--- src/rtl/rota_pkg.sv ---
// Shared definitions for the serial rotator: FSM state encoding and default width.
package rota_pkg;

  localparam int ANCHO_DEF = 8;

  typedef enum logic [1:0] {
    REPOSO  = 2'd0,
    ROTANDO = 2'd1,
    LISTO   = 2'd2
  } estado_t;

endpackage

--- src/rtl/rota_inversa_serie_if.sv ---
// Handshake/data bundle of the serial rotator.
// Optional macro ROTA_DIRECCION_EN adds the Direccion request signal.
interface rota_inversa_serie_if #(
  parameter int ANCHO    = rota_pkg::ANCHO_DEF,
  parameter int CUENTA_W = $clog2(ANCHO)
);
  logic                Inicio;
  logic [ANCHO-1:0]    Entrada;
  logic [CUENTA_W-1:0] Cantidad;
`ifdef ROTA_DIRECCION_EN
  logic                Direccion;
`endif
  logic [ANCHO-1:0]    Salida;
  logic                Ocupado;
  logic                Listo;

`ifdef ROTA_DIRECCION_EN
  modport master (output Inicio, Entrada, Cantidad, Direccion,
                  input  Salida, Ocupado, Listo);
  modport slave  (input  Inicio, Entrada, Cantidad, Direccion,
                  output Salida, Ocupado, Listo);
`else
  modport master (output Inicio, Entrada, Cantidad,
                  input  Salida, Ocupado, Listo);
  modport slave  (input  Inicio, Entrada, Cantidad,
                  output Salida, Ocupado, Listo);
`endif
endinterface

--- src/rtl/rota_un_paso.sv ---
// One-position combinational rotation.
// Default: MSB wraps into LSB. With ROTA_DIRECCION_EN, direccion=1 rotates
// the other way (LSB wraps into MSB).
module rota_un_paso #(
  parameter int ANCHO = rota_pkg::ANCHO_DEF
) (
`ifdef ROTA_DIRECCION_EN
  input  logic             direccion,
`endif
  input  logic [ANCHO-1:0] dato,
  output logic [ANCHO-1:0] rotado
);

  // Select the rotated word for the requested direction.
  always_comb begin
    rotado = {dato[ANCHO-2:0], dato[ANCHO-1]};
`ifdef ROTA_DIRECCION_EN
    if (direccion) begin
      rotado = {dato[0], dato[ANCHO-1:1]};
    end else begin
      rotado = {dato[ANCHO-2:0], dato[ANCHO-1]};
    end
`endif
  end

endmodule

--- src/rtl/rota_inversa_serie.sv ---
// Serial rotator: captures Entrada/Cantidad on an accepted Inicio, rotates one
// position per cycle, then publishes the result on Salida with a Listo pulse.
// Optional macro ROTA_DIRECCION_EN enables the Direccion input.
module rota_inversa_serie
  import rota_pkg::*;
#(
  parameter int ANCHO    = ANCHO_DEF,
  parameter int CUENTA_W = $clog2(ANCHO)
) (
  input logic                  Reloj,
  input logic                  Reset_n,
  rota_inversa_serie_if.slave  bus
);

  estado_t             estado_r;
  estado_t             estado_s;
  logic                acepta_s;
  logic                ocupado_s;
  logic                listo_s;
  logic                ocupado_r;
  logic                listo_r;
  logic [ANCHO-1:0]    dato_r;
  logic [ANCHO-1:0]    rotado_s;
  logic [ANCHO-1:0]    salida_r;
  logic [CUENTA_W-1:0] restante_r;
`ifdef ROTA_DIRECCION_EN
  logic                direccion_r;
`endif

  rota_un_paso #(.ANCHO(ANCHO)) u_paso (
`ifdef ROTA_DIRECCION_EN
    .direccion (direccion_r),
`endif
    .dato      (dato_r),
    .rotado    (rotado_s)
  );

  // A start is taken only when not rotating (idle or the result cycle).
  always_comb begin
    acepta_s = bus.Inicio && ((estado_r == REPOSO) || (estado_r == LISTO));
  end

  // State register.
  always_ff @(posedge Reloj or negedge Reset_n) begin
    if (!Reset_n) begin
      estado_r <= REPOSO;
    end else begin
      estado_r <= estado_s;
    end
  end

  // Next-state logic.
  always_comb begin
    estado_s = estado_r;
    case (estado_r)
      REPOSO: begin
        if (bus.Inicio) estado_s = ROTANDO;
        else            estado_s = REPOSO;
      end
      ROTANDO: begin
        if (restante_r == {CUENTA_W{1'b0}}) estado_s = LISTO;
        else                                estado_s = ROTANDO;
      end
      LISTO: begin
        if (bus.Inicio) estado_s = ROTANDO;
        else            estado_s = REPOSO;
      end
      default: estado_s = REPOSO;
    endcase
  end

  // Status decode from the next state so the registered flags line up with it.
  always_comb begin
    ocupado_s = (estado_s == ROTANDO);
    listo_s   = (estado_s == LISTO);
  end

  // Registered status flags.
  always_ff @(posedge Reloj or negedge Reset_n) begin
    if (!Reset_n) begin
      ocupado_r <= 1'b0;
      listo_r   <= 1'b0;
    end else begin
      ocupado_r <= ocupado_s;
      listo_r   <= listo_s;
    end
  end

  // Operand capture, per-cycle rotation and result publication.
  always_ff @(posedge Reloj or negedge Reset_n) begin
    if (!Reset_n) begin
      dato_r      <= {ANCHO{1'b0}};
      restante_r  <= {CUENTA_W{1'b0}};
      salida_r    <= {ANCHO{1'b0}};
`ifdef ROTA_DIRECCION_EN
      direccion_r <= 1'b0;
`endif
    end else if (acepta_s) begin
      dato_r      <= bus.Entrada;
      restante_r  <= bus.Cantidad;
`ifdef ROTA_DIRECCION_EN
      direccion_r <= bus.Direccion;
`endif
    end else if (estado_r == ROTANDO) begin
      if (restante_r != {CUENTA_W{1'b0}}) begin
        dato_r     <= rotado_s;
        restante_r <= restante_r - CUENTA_W'(1);
      end else begin
        // Final cycle: Dato holds still and becomes the visible result.
        salida_r   <= dato_r;
      end
    end
  end

  assign bus.Salida  = salida_r;
  assign bus.Ocupado = ocupado_r;
  assign bus.Listo   = listo_r;

endmodule

--- src/flat_wrapper.sv ---
// flat-port wrapper written by rule: the top's interface ports become plain ports
module rota_inversa_serie_flat import rota_pkg::*;
#(
  parameter int ANCHO    = ANCHO_DEF,
  parameter int CUENTA_W = $clog2(ANCHO)
)
  (Reloj, Reset_n, bus_Inicio, bus_Entrada, bus_Cantidad, bus_Salida, bus_Ocupado, bus_Listo);
  rota_inversa_serie_if #(.ANCHO(ANCHO), .CUENTA_W(CUENTA_W)) bus_i ();
  input logic Reloj;
  input logic Reset_n;
  input wire logic [$bits(bus_i.Inicio)-1:0] bus_Inicio;
  input wire logic [$bits(bus_i.Entrada)-1:0] bus_Entrada;
  input wire logic [$bits(bus_i.Cantidad)-1:0] bus_Cantidad;
  output wire logic [$bits(bus_i.Salida)-1:0] bus_Salida;
  output wire logic [$bits(bus_i.Ocupado)-1:0] bus_Ocupado;
  output wire logic [$bits(bus_i.Listo)-1:0] bus_Listo;
  assign bus_i.Inicio = bus_Inicio;
  assign bus_i.Entrada = bus_Entrada;
  assign bus_i.Cantidad = bus_Cantidad;
  assign bus_Salida = bus_i.Salida;
  assign bus_Ocupado = bus_i.Ocupado;
  assign bus_Listo = bus_i.Listo;
  rota_inversa_serie #(.ANCHO(ANCHO), .CUENTA_W(CUENTA_W)) u_core (.Reloj(Reloj), .Reset_n(Reset_n), .bus(bus_i));
endmodule
--- config.mk ---
export PLATFORM = asap7
export DESIGN_NAME = rota_inversa_serie_flat
export DESIGN_NICKNAME = d
export VERILOG_FILES = /design/src/rtl/rota_pkg.sv /design/src/rtl/rota_inversa_serie_if.sv /design/src/rtl/rota_un_paso.sv /design/src/rtl/rota_inversa_serie.sv /design/src/flat_wrapper.sv
export SDC_FILE = /design/constraint.sdc
export NUM_CORES = 1
export LEC_CHECK = 0
export BUFFER_PORTS_ARGS = -buffer_cell BUFx2_ASAP7_75t_R
export CORE_MARGIN = 1.5
export CORE_UTILIZATION = 54
export CORNER = BC
export DETAILED_ROUTE_END_ITERATION = 12
export PLACE_DENSITY = 0.75
export SLEW_MARGIN = 20
export SYNTH_ARGS = -nofsm -noshare
export SYNTH_HDL_FRONTEND = slang
export SYNTH_SLANG_ARGS = --single-unit
--- constraint.sdc ---
# times in ps, capacitances in fF
create_clock -name Reloj -period 220 [get_ports Reloj]
set_input_delay 11 -clock Reloj [delete_from_list [all_inputs] [get_ports Reloj]]
set_output_delay 11 -clock Reloj [all_outputs]
set_load 2 [all_outputs]
* After elaboration in Yosys (flattened, before gate mapping)
Cells that the tools add are included.
** Operators by class
- $add $sub $neg :: 1
- Reduce and logical (&&, ||, !) cells :: 10
- Equal/unequal tests :: 4
- Bitwise operators :: 2
- Mux-type cells :: 9
** Operators by type and width (number)
- 8-bit two-way mux :: 3
- 3-bit two-way mux :: 3
- 2-bit by 1-bit == test with 1-bit output (second input constant) :: 2
- 2-bit == test (second input constant) :: 2
- 2-bit one-hot mux with 2 select lines :: 1
- 2-bit nonzero test :: 2
- 3-bit logical NOT :: 1
- 3-bit AND reduction :: 1
- 3-bit nonzero test :: 1
- 3-bit by 1-bit subtractor with 3-bit output (second input constant) :: 1
- 2-bit logical NOT :: 1
- 2-bit two-way mux :: 1
- 1-bit inverter :: 2
- 2-bit AND reduction :: 1
- 2-bit OR reduction :: 1
- 1-bit logical AND :: 1
- 1-bit logical OR :: 1
- 1-bit two-way mux :: 1
** Storage, ports and cells
- Output and inout bits :: 10
- Logic and storage cells :: 32
- Register bits :: 23

* Longest topological paths before layout
Gate-level depths: netlist of the first run.
- Depth after elaboration :: 5
- Gate-level depth with buffers :: 6
- Gate-level depth less buffers :: 4

* By module
From an unflattened synthesis of the first run, not the netlist that was laid out.
** Unflattened totals
- Cells, all modules :: 120
- Area, all modules :: 16.315 sq um
** By module, submodules not included
- rota_inversa_serie :: cells an instance 112, times used 1, area an instance 15.732 sq um
- rota_un_paso :: cells an instance 8, times used 1, area an instance 0.583 sq um

* Worst setup path after synthesis of the first run
Ideal clock, no wire load.
- Kind :: flip-flop to flip-flop
- Start :: reg u_core.estado_r[0]
- End :: reg u_core.dato_r[0]
- Path buffers :: 2
- Library setup time :: 14.6 ps
- Data required time :: 205.4 ps
- Setup slack :: 55.5 ps
- Stages on the path, launching flop included :: 6
- Arrival :: 149.8 ps
- Path through :: DFFASRHQNx1 > NAND2x2 > OA31x2 > BUFx6f > BUFx12f > OA21x2
** Between the ends
- Longest elaborated chain between the ends :: 5
- Elaborated cells on any way between the ends :: 9
- Classes of those cells :: eq/ne: 2; mux: 1; reduce/logical: 6
** RTL lines
- from (decl) :: line rota_inversa_serie.sv:15 : estado_t estado_r;
- from (signal assigned) :: line rota_inversa_serie.sv:48 : estado_r <= estado_s;
- 2-bit == test or 2-bit logical NOT (tied branches) :: line rota_inversa_serie.sv:40 : acepta_s = bus.Inicio && ((estado_r == REPOSO) || (estado_r == LISTO));
- 1-bit logical OR :: line rota_inversa_serie.sv:40
- 1-bit logical AND :: line rota_inversa_serie.sv:40
- 2-bit nonzero test (no source line)
- 2-bit AND reduction (no source line)
- to (signal assigned) :: line rota_inversa_serie.sv:92 : dato_r <= {ANCHO{1'b0}};
- to (signal assigned) :: line rota_inversa_serie.sv:99 : dato_r <= bus.Entrada;
- to (signal assigned) :: line rota_inversa_serie.sv:106 : dato_r <= rotado_s;
- to (decl) :: line rota_inversa_serie.sv:22 : logic [ANCHO-1:0] dato_r;
Parallel ways exist; a longest one is shown, timed or not.
A chain may end at the register's enable or synchronous reset.

* Final worst setup path of the first run
- Start :: reg u_core.estado_r[0]
- End :: reg u_core.salida_r[3], in the netlist u_core.bus.Salida[3]
** Between the ends
- Longest elaborated chain between the ends :: 5
- Elaborated cells on any way between the ends :: 7
- Classes of those cells :: eq/ne: 2; bitwise: 1; reduce/logical: 4
** RTL lines
- 2-bit == test or 2-bit logical NOT (tied branches) :: line rota_inversa_serie.sv:40
- 1-bit logical OR :: line rota_inversa_serie.sv:40
- 1-bit logical AND :: line rota_inversa_serie.sv:40
- 1-bit inverter (no source line)
- 3-bit AND reduction (no source line) *
- to (signal assigned) :: line rota_inversa_serie.sv:94 : salida_r <= {ANCHO{1'b0}};
- to (signal assigned) :: line rota_inversa_serie.sv:110 : salida_r <= dato_r;
- to (decl) :: line rota_inversa_serie.sv:24 : logic [ANCHO-1:0] salida_r;
Every way passes the cells marked *; elsewhere a longest branch is shown, timed or not.

==> metrics.md, run 1 <==
| Metric | Value |
|---|---|
| VDD IR-drop max | 17460 uV |
| Routed wire per std cell | 1.339 um |
| Max-slew violations | 0 |
| Area used by multi-input combinational logic | 6.240 sq um |
| Clock Root Buffer | BUFx2_ASAP7_75t_R |
| H-tree lvl count | 1 |
| Cell area after technology mapping | 15.85 sq um |
| Data required time of the worst path | 242 ps |
| Total congestion overflow | 0 |
| Share of synthesized flip-flops with an asynchronous set or reset | 100.0% |
| Number of different library cells in the post-synthesis netlist | 21 |
| Tightest Hold Check Type | in2reg |
| Slew headroom | 68.21% |
| Max-capacitance violation count | 0 |
| Clock tree sinks | 21 |
| Worst slew pin tran | 101.7 ps |
| Worst clock skew | 2.641 ps |
| Die extent in x | 8.417 um |
| Starting density of the core | 57.21% |
| Pwr Density | 40640 mW/mm^2 |
| Seq/Total Area, Yosys | 50.23% |
| DRC violation count after routing | 0 |
| ANT cells | 0 |
| Synth top cells by count | 21 x DFFASRHQNx1_ASAP7_75t_R, 18 x OA21x2_ASAP7_75t_R, 17 x NAND2x1_ASAP7_75t_R |
| Post-synth top flop | DFFASRHQNx1_ASAP7_75t_R |
| Library cell with the largest summed area after synthesis | DFFASRHQNx1_ASAP7_75t_R |
| Layout Utilization | 69.26% |
| Number of cells after detailed placement | 181 |
| Final critical delay including setup and external delays | 180.0 ps |
| Final non-filler cell total | 189 |
| First-pass GRT wire length | 436 um |
| Average cell area after synthesis | 0.1509 sq um |
| Number of fill cells in the layout | 151 |
| Number of nets with antenna violations after routing | 0 |
| Number of setup buffers added after CTS | 0 |
| Vias in the first global route | 1012 |
| Count of mapped cells out of synthesis | 105 |
| Count leader, synth | DFFASRHQNx1_ASAP7_75t_R |
| Leakage | 8.960 nW |
| Critical Path Source Type | flop |
| Via count | 1005 |
| Core Area | 27.70 sq um |
| Run status | finished, final reports clean |
| Number of iterations in the first detailed-routing pass | 3 |
| Highest Clock Rate | 5.557 GHz |
| Number of placement rows | 19 |
| Number of buffers created by CTS | 3 |
| Register bit count reported by yosys | 21 |
| Final cycle utilization of the critical path | 81.80% |
| Die height | 8.417 um |
| TritonCTS clock tree | done |
| Number of synthesis warnings | 1 |
| Post-detailed-placement half-perimeter wirelength | 196.3 um |
| Total routing resource utilization after global routing | 4.737% |
| Clock-pin slew on the worst setup and hold paths | 25 ps |
| Count of routing violations after the opening detailed-route iteration | 28 |
| PortBufs | 23 |
| Maximum number of pins on one net before global-route repair | 22 |
| Maximum fanout encountered on the critical timing path | 17 |
| Worst path arrival time | 202 ps |
| Final hold violation count | 0 |
| Largest buffer count on any clock path | 2 |
| Die area | 70.85 sq um |
| Leading cell types by total area after synthesis | DFFASRHQNx1_ASAP7_75t_R 50%, OA21x2_ASAP7_75t_R 12%, NAND2x1_ASAP7_75t_R 9.4% |
| Routed Wire Length | 253 um |
| Final Setup Violations | 0 |
| RSZ-0062 raised after global routing | false |
| Nets | 166 |
| Area occupied by registers | 7.961 sq um |
| Via-to-Cell Ratio | 5.317 |
| Final sum of negative setup slack | 0 ps |
| Area growth syn-to-layout | 21.07% |
| Class of the most critical setup path | reg2reg |
| Setup crit end kind | flop |
| Layout cell share with drive strength beyond 1 | 38.41% |
| IO Count | 24 |
| RePlAce Congestion | 0.4839 |
| Clock latency on the worst-skew pair | 34 ps |
| Yosys top cell area share | 50.23% |
## repair_timing
item,CTS,global route
endpoints found under the hold margin,22,0
gates resized for setup,0,0
hold buffers,4,0
endpoints found under the setup margin,0,0
## through the flow
step           hold slack [ps]  setup WS [ps]  total power [mW]  area (sq um)
3_5_place_dp             21.31          44.62            0.7175         18.60
6_report                0.9791          40.05            0.7798         19.19
4_1_cts                 0.5266          40.35            0.7838         19.19
5_1_grt                 0.3632          33.71            0.8099         19.19
2_1_floorplan           -5.904          55.54            0.7119         16.72
3_3_place_gp             21.37          46.61            0.7109         18.60
## sequential cells by signal, summed over array words and instances (netlist names)
register / count
u_core.bus.Salida: 8
u_core.dato_r: 8
u_core.estado_r: 2
u_core.restante_r: 3
## routing by layer
metal	GRT usage (%)	up-vias	wire length, um
M2	10.81	533	97
M6	0	0	0
M7	0	-	0
M5	1.803	0	13
M4	2.188	15	22
M1	-	407	-
M3	8.631	50	120
## cells in the final DEF, fill, tap and decap left out, types with 2 or more instances in the layout
cell type,synthesis,layout
OA21x2_ASAP7_75t_R,18,18
NAND2x1_ASAP7_75t_R,17,17
AND2x2_ASAP7_75t_R,3,3
AO21x1_ASAP7_75t_R,10,10
DFFASRHQNx1_ASAP7_75t_R,21,21
AND3x1_ASAP7_75t_R,2,2
INVx2_ASAP7_75t_R,2,2
NOR2x1_ASAP7_75t_R,7,7
INVx1_ASAP7_75t_R,11,11
BUFx2_ASAP7_75t_R,0,31
TIEHIx1_ASAP7_75t_R,1,21
## critical path: stages (launching register included)
cell                     delay (ps)
DFFASRHQNx1_ASAP7_75t_R          64
INVx2_ASAP7_75t_R                13
AND3x1_ASAP7_75t_R               59
OA21x2_ASAP7_75t_R               28
## cells by family after synthesis
group | after synthesis | share of synthesized area, %
DFF | 21 | 50.23
and+or+nand+nor | 32 | 18.12
buffers and inverters | 19 | 10.12
other | 1 | 0.2760
AOI/OAI and AO/OA | 32 | 21.25
## where the power goes
group          switching [mW]  leakage, nW  internal (mW)  total, mW
logic                   0.193         6.22          0.209      0.402
registers              0.0637         2.56          0.247      0.311
clock network          0.0423        0.174         0.0244     0.0667
total                   0.299         8.96          0.481      0.780
## final timing paths
| kind | startpoint | endpoint | slack (ps) | cells past startpoint |
|---|---|---|---|---|
| worst max-delay path | u_core.estado_r[0]$_DFF_PN0_ | u_core.bus.Salida[3]$_DFFE_PN0P_ | 40 | 3 |
| worst min-delay path | bus_Inicio | u_core.restante_r[1]$_DFFE_PN0P_ | 1 | 3 |
| worst max register to register | u_core.estado_r[0]$_DFF_PN0_ | u_core.bus.Salida[3]$_DFFE_PN0P_ | 40 | 3 |
| worst min register to register | u_core.bus.Salida[4]$_DFFE_PN0P_ | u_core.bus.Salida[4]$_DFFE_PN0P_ | 50 | 2 |
| max in group asynchronous | Reset_n | u_core.restante_r[2]$_DFFE_PN0P_ | 200 | 3 |
| min in group asynchronous | Reset_n | u_core.bus.Salida[3]$_DFFE_PN0P_ | 4 | 3 |
## area by class of cell
| cell class | instances | share of cell area [%] |
|---|---|---|
| Tap cell | 38 | 5.775 |
| Clock buffer | 4 | 1.520 |
| Timing Repair Buffer | 27 | 10.26 |
| Tie cell | 21 | 4.787 |
| Inverter | 14 | 3.647 |
| Sequential cell | 21 | 41.49 |
| Multi-Input combinational cell | 64 | 32.52 |
No activity file was read; power rests on OpenSTA's default activity.
==> run 2: changes to the inputs <==
--- a/config.mk
+++ b/config.mk
@@ -6,11 +6,12 @@
 export NUM_CORES = 1
 export LEC_CHECK = 0
 export BUFFER_PORTS_ARGS = -buffer_cell BUFx2_ASAP7_75t_R
+export CORE_ASPECT_RATIO = 2
 export CORE_MARGIN = 1.5
-export CORE_UTILIZATION = 54
+export CORE_UTILIZATION = 49
 export CORNER = BC
 export DETAILED_ROUTE_END_ITERATION = 12
-export PLACE_DENSITY = 0.75
+export PLACE_DENSITY = 0.72
 export SLEW_MARGIN = 20
 export SYNTH_ARGS = -nofsm -noshare
 export SYNTH_HDL_FRONTEND = slang
==> constraint.sdc (replaced) <==
# times in ps, capacitances in fF
create_clock -name Reloj -period 155 [get_ports Reloj]
set_input_delay 7.75 -clock Reloj [delete_from_list [all_inputs] [get_ports Reloj]]
set_output_delay 7.75 -clock Reloj [all_outputs]
set_load 2 [all_outputs]
==> metrics.md, run 2 (synthesized netlist as in run 1, its figures left out) <==
| Metric | Value |
|---|---|
| Number of fill cells in the layout | 182 (was 151) |
| Nets | 183 (was 166) |
| Slew headroom | 76.86% (was 68.21%) |
| Smallest hold slack | -0.6122 ps (was 0.9791 ps) |
| Largest buffer count on any clock path | 2 (unchanged) |
| Via-to-Cell Ratio | 4.894 (was 5.317) |
| WL M4 | 18 um (was 22 um) |
| Pwr Density | 56740 mW/mm^2 (was 40640 mW/mm^2) |
| Routed wire per std cell | 1.296 um (was 1.339 um) |
| Final critical delay including setup and external delays | 152.9 ps (was 180.0 ps) |
| Layout cell share with drive strength beyond 1 | 45.24% (was 38.41%) |
| Violated checks | negative hold slack |
| Maximum fanout encountered on the critical timing path | 8 (was 17) |
| Number of cells after detailed placement | 207 (was 181) |
| Die extent in x | 7.021 um (was 8.417 um) |
| Core Area | 31.29 sq um (was 27.70 sq um) |
| Number of placement rows | 29 (was 19) |
| Resize count post-CTS | 0 (unchanged) |
| Maximum number of pins on one net before global-route repair | 22 (unchanged) |
| Critical Path Source Type | flop (unchanged) |
| Worst path arrival time | 175 ps (was 202 ps) |
| VDD IR-drop max | 15110 uV (was 17460 uV) |
| Die area | 77.53 sq um (was 70.85 sq um) |
| Total routing resource utilization after global routing | 4.688% (was 4.737%) |
| Class of the most critical setup path | reg2reg (unchanged) |
| Worst setup slack after layout | 2.147 ps (was 40.05 ps) |
| Max-capacitance violation count | 0 (unchanged) |
| Routed length on M3 | 161 um (was 120 um) |
| Post-detailed-placement half-perimeter wirelength | 228 um (was 196.3 um) |
| Number of iterations in the first detailed-routing pass | 2 (was 3) |
| Via count | 1106 (was 1005) |
| H-tree lvl count | 1 (unchanged) |
| Starting density of the core | 50.65% (was 57.21%) |
| Final non-filler cell total | 226 (was 189) |
| Tightest Hold Check Type | in2async (was in2reg) |
| Worst slew pin tran | 74.06 ps (was 101.7 ps) |
| Worst clock skew | 2.400 ps (was 2.641 ps) |
| Cell area reported after detailed placement | 19.95 sq um (was 18.60 sq um) |
| Clock tree sinks | 21 (unchanged) |
| Final Setup Violations | 0 (unchanged) |
| RSZ-0062 raised after global routing | true (was false) |
| Area growth syn-to-layout | 34.69% (was 21.07%) |
| IO Count | 24 (unchanged) |
| Pre-CTS setup slack | 1.263 ps (was 44.62 ps) |
| Most common cell after layout, fill and taps aside | BUFx2_ASAP7_75t_R (unchanged) |
| Clock latency on the worst-skew pair | 34 ps (about the same) |
| Max-slew violations | 0 (unchanged) |
| Vias in the first global route | 1108 (was 1012) |
| Clock Root Buffer | BUFx2_ASAP7_75t_R (unchanged) |
| ANT cells | 0 (unchanged) |
| Routed Wire Length | 293 um (was 253 um) |
| RePlAce Congestion | 0.5370 (was 0.4839) |
| WL M2 | 99 um (was 97 um) |
| Commonest non-fill, non-tap cells in the layout | 41 x BUFx2_ASAP7_75t_R, 21 x DFFASRHQNx1_ASAP7_75t_R, 21 x TIEHIx1_ASAP7_75t_R, 18 x OA21x2_ASAP7_75t_R, 16 x NAND2x1_ASAP7_75t_R (was 31 x BUFx2_ASAP7_75t_R, 21 x DFFASRHQNx1_ASAP7_75t_R, 21 x TIEHIx1_ASAP7_75t_R, 18 x OA21x2_ASAP7_75t_R, 17 x NAND2x1_ASAP7_75t_R) |
| Run status | finished with violations (was finished, final reports clean) |
| Final Instance Area | 21.35 sq um (was 19.19 sq um) |
| Setup crit end kind | flop (unchanged) |
| Final cycle utilization of the critical path | 98.61% (was 81.80%) |
| TritonCTS clock tree | done (unchanged) |
| Number of buffers created by CTS | 3 (unchanged) |
| Number of nets with antenna violations after routing | 0 (unchanged) |
| Die height | 11.04 um (was 8.417 um) |
| Final hold violation count | 1 (was 0) |
| First-pass GRT wire length | 478 um (was 436 um) |
| Leakage | 10.19 nW (was 8.960 nW) |
| Highest Clock Rate | 6.542 GHz (was 5.557 GHz) |
| DRC violation count after routing | 0 (unchanged) |
| Total congestion overflow | 0 (unchanged) |
| Clock-pin slew on the worst setup and hold paths | 25 ps (about the same) |
| Count of routing violations after the opening detailed-route iteration | 16 (was 28) |
| PortBufs | 23 (unchanged) |
| Data required time of the worst path | 177 ps (was 242 ps) |
[run 2: changes by cell type in the layout (fill, tap and decap cells not counted), sizes merged]
cell  previous run  this run
BUF             31        48
[run 2: layer usage]
layer  share of wire [%]  global-route usage (%)  up-vias
M1                     -                       -      441
M2                    34                   8.650      605
M3                    55                   10.27       45
M4                   6.1                   1.547       15
M5                   4.4                   2.260        0
M6                     0                       0        0
M7                     0                       0        -
[run 2: cell type report]
type | instances | area (sq um) | share of cell area (%)
sequential | 21 | 7.961 | 37.30
tap | 58 | 1.691 | 7.924
clock buffer | 4 | 0.2916 | 1.366
multi-input combinational | 64 | 6.299 | 29.51
tie | 21 | 0.9185 | 4.303
timing repair buffer | 44 | 3.485 | 16.33
inverter | 14 | 0.6998 | 3.279
[run 2: critical path, stage by stage (launching register included)]
cell,delay (ps)
DFFASRHQNx1_ASAP7_75t_R,52
AND3x2_ASAP7_75t_R,22
OA31x2_ASAP7_75t_R,22
BUFx6f_ASAP7_75t_R,18
NAND2x1_ASAP7_75t_R,9
OA21x2_ASAP7_75t_R,17
[run 2: path summary, 6_finish.rpt]
path,startpoint,to,slack (ps),cells past startpoint
max in group asynchronous,Reset_n,u_core.dato_r[7]$_DFFE_PN0P_,135,3
min,Reset_n,u_core.dato_r[2]$_DFFE_PN0P_,-0.6,3
min reg2reg,u_core.bus.Salida[0]$_DFFE_PN0P_,u_core.bus.Salida[0]$_DFFE_PN0P_,50,2
min in group Reloj,bus_Cantidad[1],u_core.restante_r[1]$_DFFE_PN0P_,6,4
max reg2reg,u_core.restante_r[1]$_DFFE_PN0P_,u_core.dato_r[2]$_DFFE_PN0P_,2,5
max,u_core.restante_r[1]$_DFFE_PN0P_,u_core.dato_r[2]$_DFFE_PN0P_,2,5
[run 2: what timing repair did]
action	4_1_cts	5_1_grt
setup buffers	0	1
setup endpoints to repair	4	18
pin swaps	0	1
endpoints found under the hold margin	28	3
hold buffers	10	3
gates cloned	0	1
[run 2: report_power, final]
group,switching (mW),leakage (nW),internal (mW)
registers,0.0825,2.56,0.351
logic,0.316,7.45,0.367
clock network,0.0598,0.174,0.0346
total,0.459,10.2,0.752
[run 2: per-stage QoR]
stage	total power, mW	TNS (ps)	hold WS, ps	util (%)
6_report	1.211	0	-0.6122	68.22
5_1_grt	1.254	-5.600	0.1796	68.22
4_1_cts	1.197	-6.490	0.06158	67.01
3_5_place_dp	1.098	0	18.03	63.75
3_3_place_gp	1.087	0	18.38	63.75
2_1_floorplan	1.017	-76.62	-9.154	-
==> run 3: changes to the inputs <==
--- a/config.mk
+++ b/config.mk
@@ -11,7 +11,7 @@
 export CORE_UTILIZATION = 49
 export CORNER = BC
 export DETAILED_ROUTE_END_ITERATION = 12
-export PLACE_DENSITY = 0.72
+export PLACE_DENSITY = 0.76
 export SLEW_MARGIN = 20
 export SYNTH_ARGS = -nofsm -noshare
 export SYNTH_HDL_FRONTEND = slang
==> metrics.md, run 3 (synthesized netlist as in run 1, its figures left out) <==
| Metric | Value |
|---|---|
| Worst path arrival time | 176 ps (was 175 ps) |
| Total Power | 1.212 mW (was 1.211 mW) |
| Starting density of the core | 50.65% (unchanged) |
| Routed wire per std cell | 1.283 um (was 1.296 um) |
| Vias in the first global route | 1173 (was 1108) |
| Commonest non-fill, non-tap cells in the layout | 39 x BUFx2_ASAP7_75t_R, 21 x DFFASRHQNx1_ASAP7_75t_R, 21 x TIEHIx1_ASAP7_75t_R, 18 x OA21x2_ASAP7_75t_R, 16 x NAND2x1_ASAP7_75t_R (was 41 x BUFx2_ASAP7_75t_R, 21 x DFFASRHQNx1_ASAP7_75t_R, 21 x TIEHIx1_ASAP7_75t_R, 18 x OA21x2_ASAP7_75t_R, 16 x NAND2x1_ASAP7_75t_R) |
| Die extent in x | 7.021 um (unchanged) |
| Post-detailed-placement half-perimeter wirelength | 226.1 um (was 228 um) |
| Startpoint of the worst setup timing path | u_core.estado_r[0]$_DFF_PN0_ (was u_core.restante_r[1]$_DFFE_PN0P_) |
| Highest Clock Rate | 6.503 GHz (was 6.542 GHz) |
| Register share of total power | 35.6% (was 35.8%) |
| PortBufs | 23 (unchanged) |
| Critical Path Source Type | flop (unchanged) |
| Nets | 183 (unchanged) |
| Resize count post-CTS | 0 (unchanged) |
| Die area | 77.53 sq um (unchanged) |
| Total congestion overflow | 0 (unchanged) |
| Run status | finished, final reports clean (was finished with violations) |
| DRC violation count after routing | 0 (unchanged) |
| Smallest hold slack | 1.083 ps (was -0.6122 ps) |
| M3 Resource Use GR | 11.56% (was 10.27%) |
| Number of placement rows | 29 (unchanged) |
| Total routing resource utilization after global routing | 4.852% (was 4.688%) |
| Max-slew violations | 0 (unchanged) |
| Combinational share of power | 56.6% (was 56.4%) |
| Area growth syn-to-layout | 35.61% (was 34.69%) |
| Clock-pin slew on the worst setup and hold paths | 25 ps (about the same) |
| Part of the power in the clock network | 7.8% (about the same) |
| Worst setup slack after layout | 1.228 ps (was 2.147 ps) |
| Setup crit end kind | flop (unchanged) |
| Tightest Hold Check Type | in2async (unchanged) |
| First-pass GRT wire length | 495 um (was 478 um) |
| Max-capacitance violation count | 0 (unchanged) |
| Number of setup buffers added after CTS | 0 (unchanged) |
| Worst slew pin tran | 68.91 ps (was 74.06 ps) |
| Net Sw Frac | 37.71% (was 37.87%) |
| Maximum fanout encountered on the critical timing path | 10 (was 8) |
| Final cycle utilization of the critical path | 99.21% (was 98.61%) |
| Pwr Density | 56400 mW/mm^2 (was 56740 mW/mm^2) |
| Via-to-Cell Ratio | 4.938 (was 4.894) |
| IO Count | 24 (unchanged) |
| Reg-to-reg startpoint | u_core.estado_r[0]$_DFF_PN0_ (was u_core.restante_r[1]$_DFFE_PN0P_) |
| Routed Wire Length | 290 um (was 293 um) |
| ANT cells | 0 (unchanged) |
| Number of iterations in the first detailed-routing pass | 2 (unchanged) |
| Clock tree sinks | 21 (unchanged) |
| Final hold violation count | 0 (was 1) |
| RSZ-0062 raised after global routing | true (unchanged) |
| Via count | 1116 (was 1106) |
| Largest buffer count on any clock path | 2 (unchanged) |
| Capture point of the critical path | u_core.dato_r[5]$_DFFE_PN0P_ (was u_core.dato_r[2]$_DFFE_PN0P_) |
| Worst R2R Path Depth | 6 (was 5) |
| Core Area | 31.29 sq um (unchanged) |
| M2 usage in global routing | 7.829% (was 8.650%) |
| Minimum setup slack among reg-to-reg paths | 1 ps (was 2 ps) |
| TritonCTS clock tree | done (unchanged) |
| Maximum number of pins on one net before global-route repair | 22 (unchanged) |
| Worst clock skew | 2.565 ps (was 2.400 ps) |
| R2R Path End | u_core.dato_r[5]$_DFFE_PN0P_ (was u_core.dato_r[2]$_DFFE_PN0P_) |
| Data required time of the worst path | 177 ps (about the same) |
| Busiest grt layer | M3 (unchanged) |
| Routing usage on M4 | 1.920% (was 1.547%) |
| RePlAce Congestion | 0.5283 (was 0.5370) |
| Pre-CTS setup slack | 6.510 ps (was 1.263 ps) |
| Final Setup Violations | 0 (unchanged) |
| Leakage | 10.39 nW (was 10.19 nW) |
| Count of routing violations after the opening detailed-route iteration | 15 (was 16) |
| Number of nets with antenna violations after routing | 0 (unchanged) |
| Clock Root Buffer | BUFx2_ASAP7_75t_R (unchanged) |
| Clock latency on the worst-skew pair | 34 ps (about the same) |
| Cell Int Power | 0.7549 mW (was 0.7525 mW) |
| Die height | 11.04 um (unchanged) |
| Final critical delay including setup and external delays | 153.8 ps (was 152.9 ps) |
| H-tree lvl count | 1 (unchanged) |
| Class of the most critical setup path | reg2reg (unchanged) |
| VDD IR-drop max | 13330 uV (was 15110 uV) |
| Number of fill cells in the layout | 179 (was 182) |
| Slew headroom | 78.46% (was 76.86%) |
| Switch Pwr | 0.4571 mW (was 0.4586 mW) |
| Most common cell after layout, fill and taps aside | BUFx2_ASAP7_75t_R (unchanged) |
| Layout cell share with drive strength beyond 1 | 45.24% (unchanged) |
| Number of buffers created by CTS | 3 (unchanged) |
==> run 3: critical path: stages (launching register included) <==
cell,delay (ps)
DFFASRHQNx1_ASAP7_75t_R,48
BUFx6f_ASAP7_75t_R,17
NAND2x2_ASAP7_75t_R,6
OA31x2_ASAP7_75t_R,21
BUFx6f_ASAP7_75t_R,18
NAND2x1_ASAP7_75t_R,10
OA21x2_ASAP7_75t_R,17
==> run 3: power groups by stage <==
| stage | clock [mW] | combinational [mW] | sequential [mW] |
|---|---|---|---|
| 6_report | 0.0945 | 0.686 | 0.432 |
| 5_1_grt | 0.101 | 0.718 | 0.438 |
| 2_1_floorplan | 0 | 0.577 | 0.440 |
| 3_3_place_gp | 0 | 0.669 | 0.437 |
| 4_1_cts | 0.0961 | 0.688 | 0.432 |
| 3_5_place_dp | 0 | 0.677 | 0.439 |
==> run 3: stage by stage <==
stage               TNS, ps  utilization (%)  std cells  instance area (sq um)
floorplan            -76.62                -        125                  16.78
global placement          0            64.96        210                  20.32
detailed placement        0            64.96        210                  20.32
CTS                       0            68.45        225                  21.42
global route         -9.132            68.69        226                  21.49
finish                    0            68.69        226                  21.49
==> run 3: per-layer routing <==
layer	wire length, um	up-vias
M7	0	-
M1	-	441
M3	167	55
M4	24	11
M5	10	0
M2	88	609
M6	0	0
==> run 3: timing repair <==
item,CTS,global route
hold buffers,11,1
endpoints found under the hold margin,29,1
endpoints found under the setup margin,0,6
==> run 3: layout make-up <==
| class | count | area [sq um] | area share [%] |
|---|---|---|---|
| tap | 58 | 1.691 | 7.870 |
| timing repair buffer | 44 | 3.630 | 16.89 |
| clock buffer | 4 | 0.2916 | 1.357 |
| inverter | 14 | 0.6998 | 3.256 |
| multi-input combinational | 64 | 6.299 | 29.31 |
| sequential | 21 | 7.961 | 37.04 |
| tie | 21 | 0.9185 | 4.274 |
==> run 3: how the worst min path moves through the flow <==
stage                               from                                to  slack, ps  depth (start not counted)
final                            Reset_n      u_core.estado_r[0]$_DFF_PN0_          1                          3
after CTS                 bus_Entrada[7]      u_core.dato_r[7]$_DFFE_PN0P_        0.3                          3
after detailed placement         Reset_n      u_core.estado_r[0]$_DFF_PN0_         18                          1
after floorplan                  Reset_n  u_core.bus.Salida[0]$_DFFE_PN0P_         -9                          0
after global routing      bus_Entrada[1]      u_core.dato_r[1]$_DFFE_PN0P_          2                          3
after global placement           Reset_n  u_core.bus.Salida[0]$_DFFE_PN0P_         18                          1
